[src/rtl/adder_arbiter_if.sv]
// rtl/adder_arbiter_if.sv - request/result bus for adder_arbiter; res_ovf exists only with ADDER_ARB_OVF_EN
interface adder_arbiter_if;
    logic [2:0]  req_valid;
    logic [95:0] req_a;
    logic [95:0] req_b;
    logic [2:0]  req_grant;
    logic        res_valid;
    logic        res_ready;
    logic [31:0] res_data;
    logic [1:0]  res_id;
`ifdef ADDER_ARB_OVF_EN
    logic        res_ovf;

    modport master (
        output req_valid, req_a, req_b, res_ready,
        input  req_grant, res_valid, res_data, res_id, res_ovf
    );
    modport slave (
        input  req_valid, req_a, req_b, res_ready,
        output req_grant, res_valid, res_data, res_id, res_ovf
    );
`else
    modport master (
        output req_valid, req_a, req_b, res_ready,
        input  req_grant, res_valid, res_data, res_id
    );
    modport slave (
        input  req_valid, req_a, req_b, res_ready,
        output req_grant, res_valid, res_data, res_id
    );
`endif
endinterface

[src/rtl/adder_arbiter.sv]
// rtl/adder_arbiter.sv - three-requester round-robin front end to one shared 32-bit adder
// Define ADDER_ARB_OVF_EN to add the registered signed-overflow flag res_ovf.
module adder_arbiter (
    input  logic           clk,
    input  logic           rst,
    adder_arbiter_if.slave bus
);

    logic        slot_free;
    logic [2:0]  grant;
    logic [1:0]  grant_idx;
    logic [1:0]  last_grant;
    logic [31:0] op_a;
    logic [31:0] op_b;
    logic [31:0] sum;

    logic        res_valid_q;
    logic [31:0] res_data_q;
    logic [1:0]  res_id_q;

    // Grant is gated by rst so nothing is granted while reset is held.
    always_comb begin
        slot_free = !res_valid_q || bus.res_ready;
        grant     = 3'b000;
        if (!rst && slot_free) begin
            case (last_grant)
                2'd0: begin
                    if      (bus.req_valid[1]) grant = 3'b010;
                    else if (bus.req_valid[2]) grant = 3'b100;
                    else if (bus.req_valid[0]) grant = 3'b001;
                end
                2'd1: begin
                    if      (bus.req_valid[2]) grant = 3'b100;
                    else if (bus.req_valid[0]) grant = 3'b001;
                    else if (bus.req_valid[1]) grant = 3'b010;
                end
                default: begin
                    if      (bus.req_valid[0]) grant = 3'b001;
                    else if (bus.req_valid[1]) grant = 3'b010;
                    else if (bus.req_valid[2]) grant = 3'b100;
                end
            endcase
        end
    end

    always_comb begin
        grant_idx = 2'd0;
        case (grant)
            3'b010:  grant_idx = 2'd1;
            3'b100:  grant_idx = 2'd2;
            default: grant_idx = 2'd0;
        endcase
    end

    always_comb begin
        op_a = bus.req_a[31:0];
        op_b = bus.req_b[31:0];
        case (grant_idx)
            2'd1: begin
                op_a = bus.req_a[63:32];
                op_b = bus.req_b[63:32];
            end
            2'd2: begin
                op_a = bus.req_a[95:64];
                op_b = bus.req_b[95:64];
            end
            default: begin
                op_a = bus.req_a[31:0];
                op_b = bus.req_b[31:0];
            end
        endcase
        sum = op_a + op_b;
    end

    always_ff @(posedge clk or posedge rst) begin
        if (rst) begin
            res_valid_q <= 1'b0;
            res_data_q  <= 32'h0;
            res_id_q    <= 2'd0;
            last_grant  <= 2'd2;
        end else if (|grant) begin
            res_valid_q <= 1'b1;
            res_data_q  <= sum;
            res_id_q    <= grant_idx;
            last_grant  <= grant_idx;
        end else if (bus.res_ready) begin
            res_valid_q <= 1'b0;
        end
    end

    assign bus.req_grant = grant;
    assign bus.res_valid = res_valid_q;
    assign bus.res_data  = res_data_q;
    assign bus.res_id    = res_id_q;

`ifdef ADDER_ARB_OVF_EN
    logic ovf;
    logic res_ovf_q;

    // Signed overflow: like-signed operands producing a sum of the other sign.
    assign ovf = (op_a[31] == op_b[31]) && (sum[31] != op_a[31]);

    always_ff @(posedge clk or posedge rst) begin
        if (rst) begin
            res_ovf_q <= 1'b0;
        end else if (|grant) begin
            res_ovf_q <= ovf;
        end
    end

    assign bus.res_ovf = res_ovf_q;
`endif

endmodule

[src/flat_wrapper.sv]
// flat-port wrapper written by rule: the top's interface ports become plain ports
module adder_arbiter_flat 
  (clk, rst, bus_req_valid, bus_req_a, bus_req_b, bus_res_ready, bus_req_grant, bus_res_valid, bus_res_data, bus_res_id);
  adder_arbiter_if bus_i ();
  input  logic clk;
  input  logic rst;
  input wire logic [$bits(bus_i.req_valid)-1:0] bus_req_valid;
  input wire logic [$bits(bus_i.req_a)-1:0] bus_req_a;
  input wire logic [$bits(bus_i.req_b)-1:0] bus_req_b;
  input wire logic [$bits(bus_i.res_ready)-1:0] bus_res_ready;
  output wire logic [$bits(bus_i.req_grant)-1:0] bus_req_grant;
  output wire logic [$bits(bus_i.res_valid)-1:0] bus_res_valid;
  output wire logic [$bits(bus_i.res_data)-1:0] bus_res_data;
  output wire logic [$bits(bus_i.res_id)-1:0] bus_res_id;
  assign bus_i.req_valid = bus_req_valid;
  assign bus_i.req_a = bus_req_a;
  assign bus_i.req_b = bus_req_b;
  assign bus_i.res_ready = bus_res_ready;
  assign bus_req_grant = bus_i.req_grant;
  assign bus_res_valid = bus_i.res_valid;
  assign bus_res_data = bus_i.res_data;
  assign bus_res_id = bus_i.res_id;
  adder_arbiter u_core (.clk(clk), .rst(rst), .bus(bus_i));
endmodule
[config.mk]
export PLATFORM = ihp-sg13g2
export DESIGN_NAME = adder_arbiter_flat
export DESIGN_NICKNAME = d
export VERILOG_FILES = /design/src/rtl/adder_arbiter_if.sv /design/src/rtl/adder_arbiter.sv /design/src/flat_wrapper.sv
export SDC_FILE = /design/constraint.sdc
export NUM_CORES = 1
export LEC_CHECK = 0
export ABC_CLOCK_PERIOD_IN_PS = 3800
export BUFFER_PORTS_ARGS = -buffer_cell sg13g2_buf_2
export CAP_MARGIN = 20
export CORE_MARGIN = 22
export CORE_UTILIZATION = 55
export DETAILED_ROUTE_END_ITERATION = 10
export PLACE_DENSITY_LB_ADDON = 0.08
export SETUP_SLACK_MARGIN = 0.05
export SLEW_MARGIN = 0
export SYNTH_ARGS = -nofsm -noshare
export SYNTH_HDL_FRONTEND = slang
export SYNTH_SLANG_ARGS = --single-unit
[constraint.sdc]
create_clock -name clk -period 3.8 [get_ports clk]
set_input_delay 0 -clock clk [delete_from_list [all_inputs] [get_ports clk]]
set_output_delay 0 -clock clk [all_outputs]
set_load 0.05 [all_outputs]
# After elaboration in Yosys (flattened, before gate mapping)
# Index checks and enable logic that the tools add are counted.
classes:
  n_reduce_logical: 7
  addsub: 1
  muxes: 16
  n_eq_ne: 5
ops:
  columns: ["op", "n"]
  rows:
  - ["one-hot mux 32 bit (2 select lines)", 2]
  - ["adder 32 bit", 1]
  - ["two-way mux 3 bit", 8]
  - ["one-hot mux 3 bit (2 select lines)", 1]
  - ["== test 2 x 1 -> 1 bit (second input constant)", 2]
  - ["one-hot mux 2 bit (2 select lines)", 1]
  - ["== test 3 x 2 -> 1 bit (second input constant)", 1]
  - ["== test 3 bit (second input constant)", 1]
  - ["two-way mux 1 bit", 3]
  - ["OR reduction 3 bit", 1]
  - ["== test 2 bit (second input constant)", 1]
  - ["logical NOT 1 bit", 2]
  - ["logical NOT 2 bit", 1]
  - ["two-way mux 2 bit", 1]
  - ["nonzero test 2 bit", 1]
  - ["logical AND 1 bit", 1]
  - ["logical OR 1 bit", 1]
word_totals:
  out_inout_bits: 38
  word_cells: 33
  ff_bits: 37
  inputBits: 198

# Logic depth before layout (Yosys ltp)
# Gate-level depths: netlist (run 1).
logic_depth:
  word_depth: 10
  depth_mapped: 19
  mapped_depth_nobuf: 14

# Worst setup path after synthesis (run 1)
# No wires, ideal clock.
synth_path:
  kind: "in2reg"
  startpoint: "input rst"
  endpoint: "register u_core.res_data_q[31], in the netlist u_core.bus.res_data[31]"
  path_stages: 16
  arrival_ns: 2.408
  setup_slack_ns: 1.269
  cell_sequence: "inv_1 nand3_1 buf_4 buf_4 buf_2 buf_1 o21ai_1 xor2_1 nor2b_1 and2_1 nor2b_1 nand3_1 and3_1 o21ai_1 xnor2_1 a21oi_1"
synth_via:
  elab_chain_len: 8
  elab_cells_between_ends: 12
synth_lines:
  columns: ["item", "line", "rtl"]
  rows:
  - ["from (decl)", "flat_wrapper.sv:6", "input logic rst;"]
  - ["logical NOT 1 bit (*)", "adder_arbiter.sv:25", "if (!rst && slot_free) begin"]
  - ["logical AND 1 bit (*)", "adder_arbiter.sv:25", null]
  - ["two-way mux 3 bit (*)", "adder_arbiter.sv:25", null]
  - ["== test 3 bit or == test 3 x 2 -> 1 bit (tied branches)", "adder_arbiter.sv:48", "case (grant)"]
  - ["one-hot mux 2 bit (2 select lines)", "adder_arbiter.sv:48", null]
  - ["== test 2 bit or == test 2 x 1 -> 1 bit (tied branches)", "adder_arbiter.sv:58", "case (grant_idx)"]
  - ["one-hot mux 32 bit (2 select lines)", "adder_arbiter.sv:58", null]
  - ["adder 32 bit", "adder_arbiter.sv:72", "sum = op_a + op_b;"]
  - ["to (signal assigned)", "adder_arbiter.sv:83", "res_data_q <= sum;"]
  - ["to (decl)", "adder_arbiter.sv:18", "logic [31:0] res_data_q;"]
# Every way passes the cells marked *; elsewhere a longest branch is shown, timed or not.
# A chain may end at the register's enable or synchronous reset.

# Final worst setup path (run 1)
layout_path:
  startpoint: "register u_core.last_grant[1]"
  endpoint: "register u_core.res_data_q[26], in the netlist u_core.bus.res_data[26]"
layout_via:
  elab_chain_len: 8
  elab_cells_between_ends: 13
layout_lines:
  columns: ["item", "line", "rtl"]
  rows:
  - ["from (decl)", "adder_arbiter.sv:12", "logic [1:0] last_grant;"]
  - ["from (signal assigned)", "adder_arbiter.sv:85", "last_grant <= grant_idx;"]
  - ["== test 2 x 1 -> 1 bit or logical NOT 2 bit (tied branches)", "adder_arbiter.sv:26", "case (last_grant)"]
  - ["one-hot mux 3 bit (2 select lines) (*)", "adder_arbiter.sv:26", null]
  - ["two-way mux 3 bit (*)", "adder_arbiter.sv:25", null]
  - ["== test 3 bit or == test 3 x 2 -> 1 bit (tied branches)", "adder_arbiter.sv:48", null]
  - ["one-hot mux 2 bit (2 select lines)", "adder_arbiter.sv:48", null]
  - ["== test 2 bit or == test 2 x 1 -> 1 bit (tied branches)", "adder_arbiter.sv:58", null]
  - ["one-hot mux 32 bit (2 select lines)", "adder_arbiter.sv:58", null]
  - ["adder 32 bit", "adder_arbiter.sv:72", null]
# Marked as above.

==> results of run 1 <==
[report_power, final]
| group | switching, mW | internal (mW) | total [mW] |
|---|---|---|---|
| Combinational | 0.930 | 0.487 | 1.42 |
| Clock | 0.0908 | 0.0899 | 0.181 |
| Sequential | 0.0639 | 0.750 | 0.814 |
[cell families after synthesis]
group	Yosys count
AOI/OAI and AO/OA	268
and+or+nand+nor	234
buffers and inverters	84
xor gates and xnor gates	60
DFF	36
muxes	3
[stage by stage]
stage / utilization [%] / hold slack [ns] / setup slack, ns / cells
detailed placement: 70.60 / 0.2439 / 0.8631 / 919
CTS: 71.67 / 0.01300 / 0.8472 / 932
finish: 71.67 / 0.02766 / 0.7968 / 932
floorplan: - / 0.1499 / 1.269 / 685
global route: 71.67 / 0.02910 / 0.5454 / 932
global placement: 70.60 / 0.2459 / 1.013 / 919
[routing by layer]
layer   vias to the layer above  track usage, %  wire length, um
Metal5                        -               0                9
Metal1                     2932               -                -
Metal4                        2           1.273             1276
Metal2                     2585           27.41            11820
Metal3                      201           20.00            11830
[cell usage in the layout (no fill, tap or decap), types with 4 or more instances in the layout]
cell type and n:
a21oi_2 4, a21o_1 15, o21ai_1 142, or2_1 9
nor3_1 7, dfrbpq_1 36, xnor2_1 30, buf_2 235
nor2b_1 4, and3_1 5, buf_1 61, a21oi_1 50
a221oi_1 8, nand4_1 6, xor2_1 30, and2_1 19
nor2_1 45, inv_1 26, a22oi_1 49, nand2_1 70
buf_4 9, nand3_1 58
[worst register-to-register path, stage delays in order (launching register included)]
cell	delay, ns
dfrbpq_1	0.23
nand2b_1	0.11
nand3_1	0.30
buf_1	0.21
buf_1	0.16
buf_1	0.16
buf_1	0.17
o21ai_1	0.12
nand3_1	0.27
o21ai_1	0.18
a21oi_1	0.10
o21ai_1	0.17
nor2_1	0.08
a221oi_1	0.26
o21ai_1	0.15
xnor2_1	0.14
a21oi_1	0.09
[final cells by class]
class	instances	share of cell area, %
multi-input combinational	565	54.62
timing repair buffer	296	25.34
sequential	36	17.36
clock buffer	9	1.286
inverter	22	1.179
clock inverter	4	0.2143
[state kept, by name, summed over array words and instances, names as in the netlist]
name,cells
u_core.bus.res_id,2
u_core.bus.res_valid,1
u_core.last_grant,1
u_core.bus.res_data,32
[how the worst max path moves through the flow]
stage | end | slack, ns | depth (start not counted)
floorplan | u_core.bus.res_data[31]$_DFFE_PP0P_ | 1.27 | 16
global placement | u_core.bus.res_data[31]$_DFFE_PP0P_ | 1.01 | 17
detailed placement | u_core.bus.res_data[31]$_DFFE_PP0P_ | 0.86 | 17
CTS | u_core.bus.res_data[31]$_DFFE_PP0P_ | 0.85 | 17
global route | u_core.bus.res_data[27]$_DFFE_PP0P_ | 0.55 | 18
finish | u_core.bus.res_data[26]$_DFFE_PP0P_ | 0.80 | 16
==> summary.md, run 1 <==
| Metric | Value |
|---|---|
| Status | `completed` |
| Hold Fails Final Rpt | `0` |
| WP data required | `3.89 ns` |
| Clk buf depth | `2` |
| Initial Utilization | `57.16%` |
| Vias in the first global route | `5,696` |
| Syn Nets | `883` |
| Worst Setup End Kind | `register` |
| Final setup TNS | `0 ns` |
| RR Startpoint | `u_core.last_grant[1]$_DFFE_PP1P_` |
| DP HPWL | `21,710 um` |
| RR Endpoint | `u_core.bus.res_data[26]$_DFFE_PP0P_` |
| Synth Area per Inst | `11.83 um2` |
| CTS root buffer | `buf_4` |
| Unrepaired setup endpoints after global routing | `false` |
| Placement Cell Area | `10,010 um2` |
| Hold path endpoint | `u_core.bus.res_valid$_DFFE_PP0P_` |
| Max incr delay on CP | `0.30 ns` |
| Gpl congestion | `0.6042` |
| I/O Buffers | `235` |
| Avg WL per Cell | `26.75 um` |
| Area of the multi-input gates | `5548 um2` |
| Number of DRC markers in iteration 0 | `329` |
| Layout overhead on the synthesized area | `25.40%` |
| Core Rows | `31` |
| Initial antenna violation count | `0` |
| Clock Sinks | `36` |
| Area contributors post-synth | `dfrbpq_1 22%, o21ai_1 16%, a22oi_1 6.6%, nand3_1 6.5%, nand2_1 6.3%` |
| CP Launch Point | `u_core.last_grant[1]$_DFFE_PP1P_` |
| Layout net count | `1,128` |
| Count leader, synth | `o21ai_1` |
| Post-DRT Antenna Nets | `0` |
| Min Clock Period, post-route | `3.003 ns` |
| Reg2reg path depth | `16` |
| Synth top area share | `21.77%` |
| Leading area contributor after synthesis | `dfrbpq_1` |
| Worst ir drop on vdd | `7.597 mV` |
| Number of diodes | `0` |
| # DRC | `0` |
| Clk Latency, worst-skew pair | `0.22 ns` |
| Leak | `305.6 nW` |
| Synth top cells by count | `142 x o21ai_1, 70 x nand2_1, 58 x nand3_1` |
| Simple-gate share of the synthesized area | `24.48%` |
| Post-synthesis sequential area ratio | `21.77%` |
| Worst hold path class | `input port to register` |
| Cells along the critical path | `nand2b_1, nand3_1, buf_1, buf_1, buf_1, buf_1, o21ai_1, nand3_1, o21ai_1, a21oi_1, o21ai_1, nor2_1, a221oi_1, o21ai_1, xnor2_1, a21oi_1` |
| Design Power | `2.411 mW` |
| FF+latch count, synth | `36` |
| Post-synthesis mux area share | `0.6720%` |
| Fmax | `333.0 MHz` |
| Ys Warns | `1` |
| Via count | `5,720` |
| Design Area, Final | `10,160 um2` |
| Post-synthesis compound-gate area fraction | `32.57%` |
| Clock-pin slew on the worst setup and hold paths | `0.04 ns` |
| Seq. cell area | `1764 um2` |
| Inserted Clock Buffers | `9` |
| I/O pin count | `236` |
| Crit share post-route | `79.03%` |
| Post_cts resized | `0` |
| Post-CTS Setup Inserts | `0` |
| Die Width | `165.4 um` |
| CP top delay family | `compound AO/OA/AOI/OAI gates` |
| WS Path Type | `register to register` |
| Synthesized instance count | `685` |
| Hold Crit Depth | `3` |
| TritonCTS clock tree | `done` |
| Syn Std Cell Area | `8101 um2` |
| Slew Limit Fails | `0` |
| Worst path buffer plus inverter count | `4` |
| Xor/xnor share of the synthesized area | `10.75%` |
| Worst reg-to-reg setup slack | `0.80 ns` |
| P per Cell Area | `237.4 nW/um2` |
| Max-fanout violation count | `0` |
| Die Height | `165.4 um` |
| Max cap viols | `0` |
| Synth cell types | `33` |
| First-pass GRT wire length | `36,920 um` |
| Critical Path AT | `3.10 ns` |
| Hold Startpoint | `bus_res_ready` |
| Share of cells above drive strength 1 | `27.04%` |
| Worst Setup Start Kind | `register` |
| Main combinational cell family by area after synthesis | `compound AO/OA/AOI/OAI gates` |
| Detailed Routing Iterations Pass 1 | `5` |
| Main flop type after synthesis | `dfrbpq_1` |
| Setup-failing EPs final | `0` |
| Clock skew | `0.006260 ns` |
| Final wirelength | `24,930 um` |
| H-tree levels | `3` |
| Vias per cell | `6.137` |
| Core area | `14,170 um2` |
| Slowest CP cell | `nand3_1` |
| Full die area | `27,350 um2` |
| Crit Path Max Fanout | `8` |
| Largest net degree at the start of global routing | `9` |
| GRT overflow | `0` |
| GR Util All Layers | `11.93%` |
| Slew @ Worst Pin | `0.5123 ns` |
| Hold buffers post-CTS | `0` |
| Fill cells | `760` |
| Slew HR | `79.57%` |
| Tapcell Cnt | `0` |
Note: power is estimated with default switching activity, not from simulation.
==> inputs of run 2 (changes only) <==
Settings changed: ABC_AREA set to 1, ABC_CLOCK_PERIOD_IN_PS 3800 to 3000, CORE_UTILIZATION 55 to 49.
Clock period 3.8 ns to 3 ns, I/O delays scaled along.
==> summary.md, run 2 <==
| Metric | Value |
|---|---|
| Most frequent CP cell | `nand2_2` |
| Max cap viols | `0` |
| Crit share post-route | `90.36%` |
| Placement Cell Area | `9139 um2` |
| H-tree levels | `3` |
| Setup-failing EPs final | `0` |
| TritonCTS clock tree | `done` |
| I/O pin count | `236` |
| Main flop type after synthesis | `dfrbpq_1` |
| Worst reg-to-reg setup slack | `0.29 ns` |
| FF+latch count, synth | `36` |
| Hold slack | `0.1116 ns` |
| CTS root buffer | `buf_4` |
| Worst ir drop on vdd | `7.300 mV` |
| Tapcell Cnt | `0` |
| Count leader, synth | `nor2_1` |
| Clock skew | `0.003822 ns` |
| Unrepaired setup endpoints after global routing | `false` |
| Share of cells above drive strength 1 | `39.28%` |
| Via count | `4,609` |
| Die Width | `163.2 um` |
| Status | `completed` |
| Clk Latency, worst-skew pair | `0.22 ns` |
| Number of diodes | `0` |
| Sw Pwr | `1.444 mW` |
| DP HPWL | `17,650 um` |
| Area contributors post-synth | `dfrbpq_1 25%, a221oi_1 12%, nor2b_1 9.5%, nor2_1 9.3%, nand2_2 8.3%` |
| Fmax | `368.9 MHz` |
| Fin cells | `863` |
| Worst hold path class | `input port to register` |
| Design Area, Final | `9558 um2` |
| Min Clock Period, post-route | `2.711 ns` |
| Leak | `329.0 nW` |
| Post-DRT Antenna Nets | `0` |
| Slew Limit Fails | `0` |
| I/O Buffers | `235` |
| Internal Power | `1.810 mW` |
| Layout net count | `1,059` |
| Metal3 wire len | `8407 um` |
| Post-synthesis sequential area ratio | `25.32%` |
| Initial antenna violation count | `0` |
| Syn Std Cell Area | `6965 um2` |
| Ys Warns | `1` |
| Slew @ Worst Pin | `0.2212 ns` |
| Worst path buffer plus inverter count | `2` |
| Clock power frac | `6.7%` |
| Slowest CP cell | `dfrbpq_2` |
| # DRC | `0` |
| Core area | `13,950 um2` |
| Hold Fails Final Rpt | `0` |
| Worst Setup End Kind | `register` |
| WS Path Type | `register to register` |
| Part of the power in combinational logic | `61.2%` |
| Synth cell types | `29` |
| Placed Cells | `834` |
| Full die area | `26,640 um2` |
| Switching share of total power | `44.38%` |
| Most frequent cells in the layout | `240 x buf_2, 84 x nor2_1, 71 x nor2b_1` |
| Critical Path AT | `2.81 ns` |
| WP data required | `3.10 ns` |
| CP top delay family | `simple AND/OR/NAND/NOR gates` |
| Worst Setup Start Kind | `register` |
| Synth Area per Inst | `12.03 um2` |
| Avg WL per Cell | `23.06 um` |
| Synthesized instance count | `579` |
| Largest net degree at the start of global routing | `9` |
| Syn Nets | `777` |
| Max-fanout violation count | `0` |
| P per Cell Area | `340.5 nW/um2` |
| DR WL Metal4 | `401 um` |
| Metal2 WL | `11,100 um` |
| Initial Utilization | `49.93%` |
| Final setup TNS | `0 ns` |
| Layout overhead on the synthesized area | `37.22%` |
| Detailed Routing Iterations Pass 1 | `4` |
| Vias per cell | `5.341` |
| GRT overflow | `0` |
| Synth top area share | `25.32%` |
| Leading area contributor after synthesis | `dfrbpq_1` |
| Max incr delay on CP | `0.20 ns` |
| Number of DRC markers in iteration 0 | `188` |
| Clock-pin slew on the worst setup and hold paths | `0.04 ns` |
| GR Util All Layers | `9.780%` |
| First-pass GRT wire length | `30,070 um` |
| Core Rows | `31` |
| Max reg flops | `32` |
| Die Height | `163.2 um` |
| Inserted Clock Buffers | `9` |
| Clk buf depth | `2` |
| Clock Sinks | `36` |
| Synth top cells by count | `89 x nor2_1, 73 x nand2_1, 73 x nor2b_1` |
| Flop pwr share | `32.1%` |
| Crit Path Max Fanout | `6` |
| Commonest non-fill, non-tap cell in the layout | `buf_2` |
| Final wirelength | `19,910 um` |
| Gpl congestion | `0.5962` |
| Slew HR | `91.18%` |
| Vias in the first global route | `4,735` |
[run 2: cell count changes in the layout (fill, tap and decap cells not counted), sizes merged, moves of 9 or more]
cell | before | now
o21ai | 142 | 23
nor2b | 4 | 77
nand2 | 71 | 126
a221oi | 8 | 57
a22oi | 49 | 1
nor2 | 46 | 90
nand3 | 58 | 17
xnor2 | 30 | 8
a21oi | 54 | 36
and2 | 19 | 1
nand2b | 3 | 16
a21o | 15 | 4
inv | 26 | 36
xor2 | 30 | 21
[run 2: cells by family (layout without fill, tap and decap cells)]
kind of cell,count (synthesis),after routing,synth area share (%)
compound gates,121,121,20.45
xor+xnor,29,29,6.043
buf+inv,59,343,6.929
flops,36,36,25.32
simple gates,334,334,41.26
[run 2: worst min-delay path, cell delays in order]
cell and delay, ns:
buf_2 0.07, inv_1 0.05, nor2_1 0.05, nor2_1 0.06, a21oi_1 0.07
[run 2: metrics by stage]
step,power [mW],setup WS [ns],util (%)
2_1_floorplan,2.476,0.1675,-
3_3_place_gp,2.935,0.2720,65.52
3_5_place_dp,2.985,0.1248,65.52
4_1_cts,3.208,0.09859,66.73
5_1_grt,3.493,0.01603,68.52
6_report,3.254,0.2891,68.52
[run 2: timing repair]
item,in CTS,in global routing
setup endpoints to repair,0,10
hold buffers,1,0
hold endpoints to repair,1,0
gates resized for setup,0,36
setup buffers,0,15
[run 2: worst paths after layout]
path                                                           from  depth (start not counted)                                  end
worst max-delay path               u_core.last_grant[1]$_DFFE_PP1P_                         37  u_core.bus.res_data[31]$_DFFE_PP0P_
worst min-delay path                               bus_req_valid[0]                          5     u_core.last_grant[1]$_DFFE_PP1P_
worst max register to register     u_core.last_grant[1]$_DFFE_PP1P_                         37  u_core.bus.res_data[31]$_DFFE_PP0P_
worst min register to register  u_core.bus.res_data[29]$_DFFE_PP0P_                          2  u_core.bus.res_data[29]$_DFFE_PP0P_
max in group asynchronous                                       rst                          5  u_core.bus.res_data[15]$_DFFE_PP0P_
min in group asynchronous                                       rst                          2     u_core.bus.res_id[0]$_DFFE_PP0P_
[run 2: layout make-up]
class	count	area, um2
sequential	36	1767
inverter	32	181.4
fill	760	4391
clock buffer	9	130.6
clock inverter	4	21.77
multi-input combinational	484	4779
timing repair buffer	298	2678
[run 2: layer usage]
metal	track usage [%]	up-vias	part of all wire [%]
Metal5	0	-	0
Metal4	0.01733	0	2.0
Metal3	14.88	82	42
Metal2	25.52	1978	56
Metal1	-	2549	-
[run 2: power by group through the flow]
stage	Sequential [mW]	Clock, mW	Combinational, mW
final	1.05	0.218	1.99
after global routing	1.07	0.245	2.18
after CTS	1.05	0.224	1.94
after detailed placement	1.05	0	1.93
after global placement	1.05	0	1.89
after floorplan	1.38	0	1.09
==> inputs of run 3 (changes only) <==
Settings changed: PLACE_DENSITY set to 0.89, PLACE_DENSITY_LB_ADDON 0.08 to not set.
==> summary.md, run 3 (same netlist as run 2, synthesis figures left out) <==
| Metric | Value |
|---|---|
| Clock Sinks | `36` |
| Metal3 wire len | `8475 um` |
| Most frequent CP cell | `nand2_2` |
| Fmax | `359.9 MHz` |
| Hold slack | `0.09442 ns` |
| Slew HR | `89.23%` |
| Max reg flops | `32` |
| Clk Latency, worst-skew pair | `0.21 ns` |
| Unrepaired setup endpoints after global routing | `true` |
| WP data required | `3.09 ns` |
| Final setup TNS | `0 ns` |
| Setup-failing EPs final | `0` |
| Slew Limit Fails | `0` |
| Core Rows | `31` |
| Vias in the first global route | `4,820` |
| GRT overflow | `0` |
| Status | `completed` |
| Placement Cell Area | `9157 um2` |
| CTS root buffer | `buf_4` |
| Tapcell Cnt | `0` |
| Leak | `330.3 nW` |
| Layout net count | `1,064` |
| Number of DRC markers in iteration 0 | `323` |
| I/O pin count | `236` |
| Number of diodes | `0` |
| Crit share post-route | `92.62%` |
| Post-DRT Antenna Nets | `0` |
| Crit Path Max Fanout | `6` |
| Initial antenna violation count | `0` |
| Share of cells above drive strength 1 | `38.48%` |
| # DRC | `0` |
| Final WS setup | `0.2215 ns` |
| Hold Fails Final Rpt | `0` |
| Max incr delay on CP | `0.20 ns` |
| Vias per cell | `5.608` |
| Pre-CTS setup slack | `0.2017 ns` |
| Die Height | `163.2 um` |
| Metal2 WL | `11,590 um` |
| Commonest non-fill, non-tap cell in the layout | `buf_2` |
| Clk buf depth | `2` |
| First-pass GRT wire length | `30,740 um` |
| DP HPWL | `18,070 um` |
| Max cap viols | `0` |
| Critical Path AT | `2.87 ns` |
| Worst Setup End Kind | `register` |
| Max-fanout violation count | `0` |
| DR WL Metal4 | `912 um` |
| Via count | `4,868` |
| Core area | `13,950 um2` |
| Slew @ Worst Pin | `0.2700 ns` |
| Most frequent cells in the layout | `243 x buf_2, 86 x nor2_1, 72 x nor2b_1` |
| Worst path buffer plus inverter count | `1` |
| Detailed Routing Iterations Pass 1 | `4` |
| H-tree levels | `3` |
| P per Cell Area | `344.0 nW/um2` |
| GR Util All Layers | `10.03%` |
| TritonCTS clock tree | `done` |
| Fill cells | `762` |
| Worst ir drop on vdd | `7.602 mV` |
| Min Clock Period, post-route | `2.779 ns` |
| Clock-pin slew on the worst setup and hold paths | `0.04 ns` |
| Avg WL per Cell | `24.16 um` |
| Full die area | `26,640 um2` |
| WS Path Type | `register to register` |
| Inserted Clock Buffers | `9` |
| Slowest CP cell | `dfrbpq_2` |
| Final wirelength | `20,970 um` |
| Design Area, Final | `9578 um2` |
| CP top delay family | `simple AND/OR/NAND/NOR gates` |
| Worst Setup Start Kind | `register` |
| Largest net degree at the start of global routing | `9` |
| I/O Buffers | `235` |
| Layout overhead on the synthesized area | `37.51%` |
| Post-layout util | `68.67%` |
| Clock skew | `0.002431 ns` |
| Die Width | `163.2 um` |
| Initial Utilization | `49.93%` |
| Worst hold path class | `input port to async pin` |
| Gpl congestion | `0.6174` |
## run 3: power breakdown
part	internal (mW)	switching (mW)	total (mW)
logic	0.746	1.29	2.03
clock network	0.114	0.105	0.219
registers	0.964	0.0795	1.04
total	1.82	1.47	3.30
## run 3: layer usage
metal	GRT usage (%)	share of wire (%)	vias to the layer above
Metal1	-	-	2563
Metal2	26.42	55	2149
Metal3	14.77	40	156
Metal4	0.4158	4.3	0
Metal5	0	0	-
## run 3: per-stage QoR
stage | instances | power [mW]
6_report | 868 | 3.295
5_1_grt | 868 | 3.515
4_1_cts | 847 | 3.219
3_5_place_dp | 833 | 2.993
3_3_place_gp | 833 | 2.927
2_1_floorplan | 579 | 2.476
## run 3: path summary, 6_finish.rpt
check                                                    start  cells after the start  slack [ns]                                  end
max                           u_core.last_grant[1]$_DFFE_PP1P_                     35        0.22  u_core.bus.res_data[27]$_DFFE_PP0P_
min reg2reg                u_core.bus.res_data[26]$_DFFE_PP0P_                      2        0.30  u_core.bus.res_data[26]$_DFFE_PP0P_
min                                                        rst                      2        0.09     u_core.last_grant[1]$_DFFE_PP1P_
max reg2reg                   u_core.last_grant[1]$_DFFE_PP1P_                     35        0.22  u_core.bus.res_data[27]$_DFFE_PP0P_
min in group clk                              bus_req_valid[0]                      5        0.12     u_core.last_grant[1]$_DFFE_PP1P_
max in group asynchronous                                  rst                      5        2.21  u_core.bus.res_data[18]$_DFFE_PP0P_
## run 3: area by class of cell
class,count,area (um2),share of cell area (%)
clock buffer,9,130.6,1.364
clock inverter,4,21.77,0.2273
inverter,32,181.4,1.894
multi-input combinational,484,4748,49.57
sequential,36,1767,18.45
timing repair buffer,303,2729,28.49
## run 3: repair_timing
| action | CTS | global route |
|---|---|---|
| setup endpoints to repair | 0 | 9 |
| hold buffers | 1 | 0 |
| setup buffers | 0 | 21 |
| resized for setup | 0 | 24 |
| hold endpoints to repair | 1 | 0 |
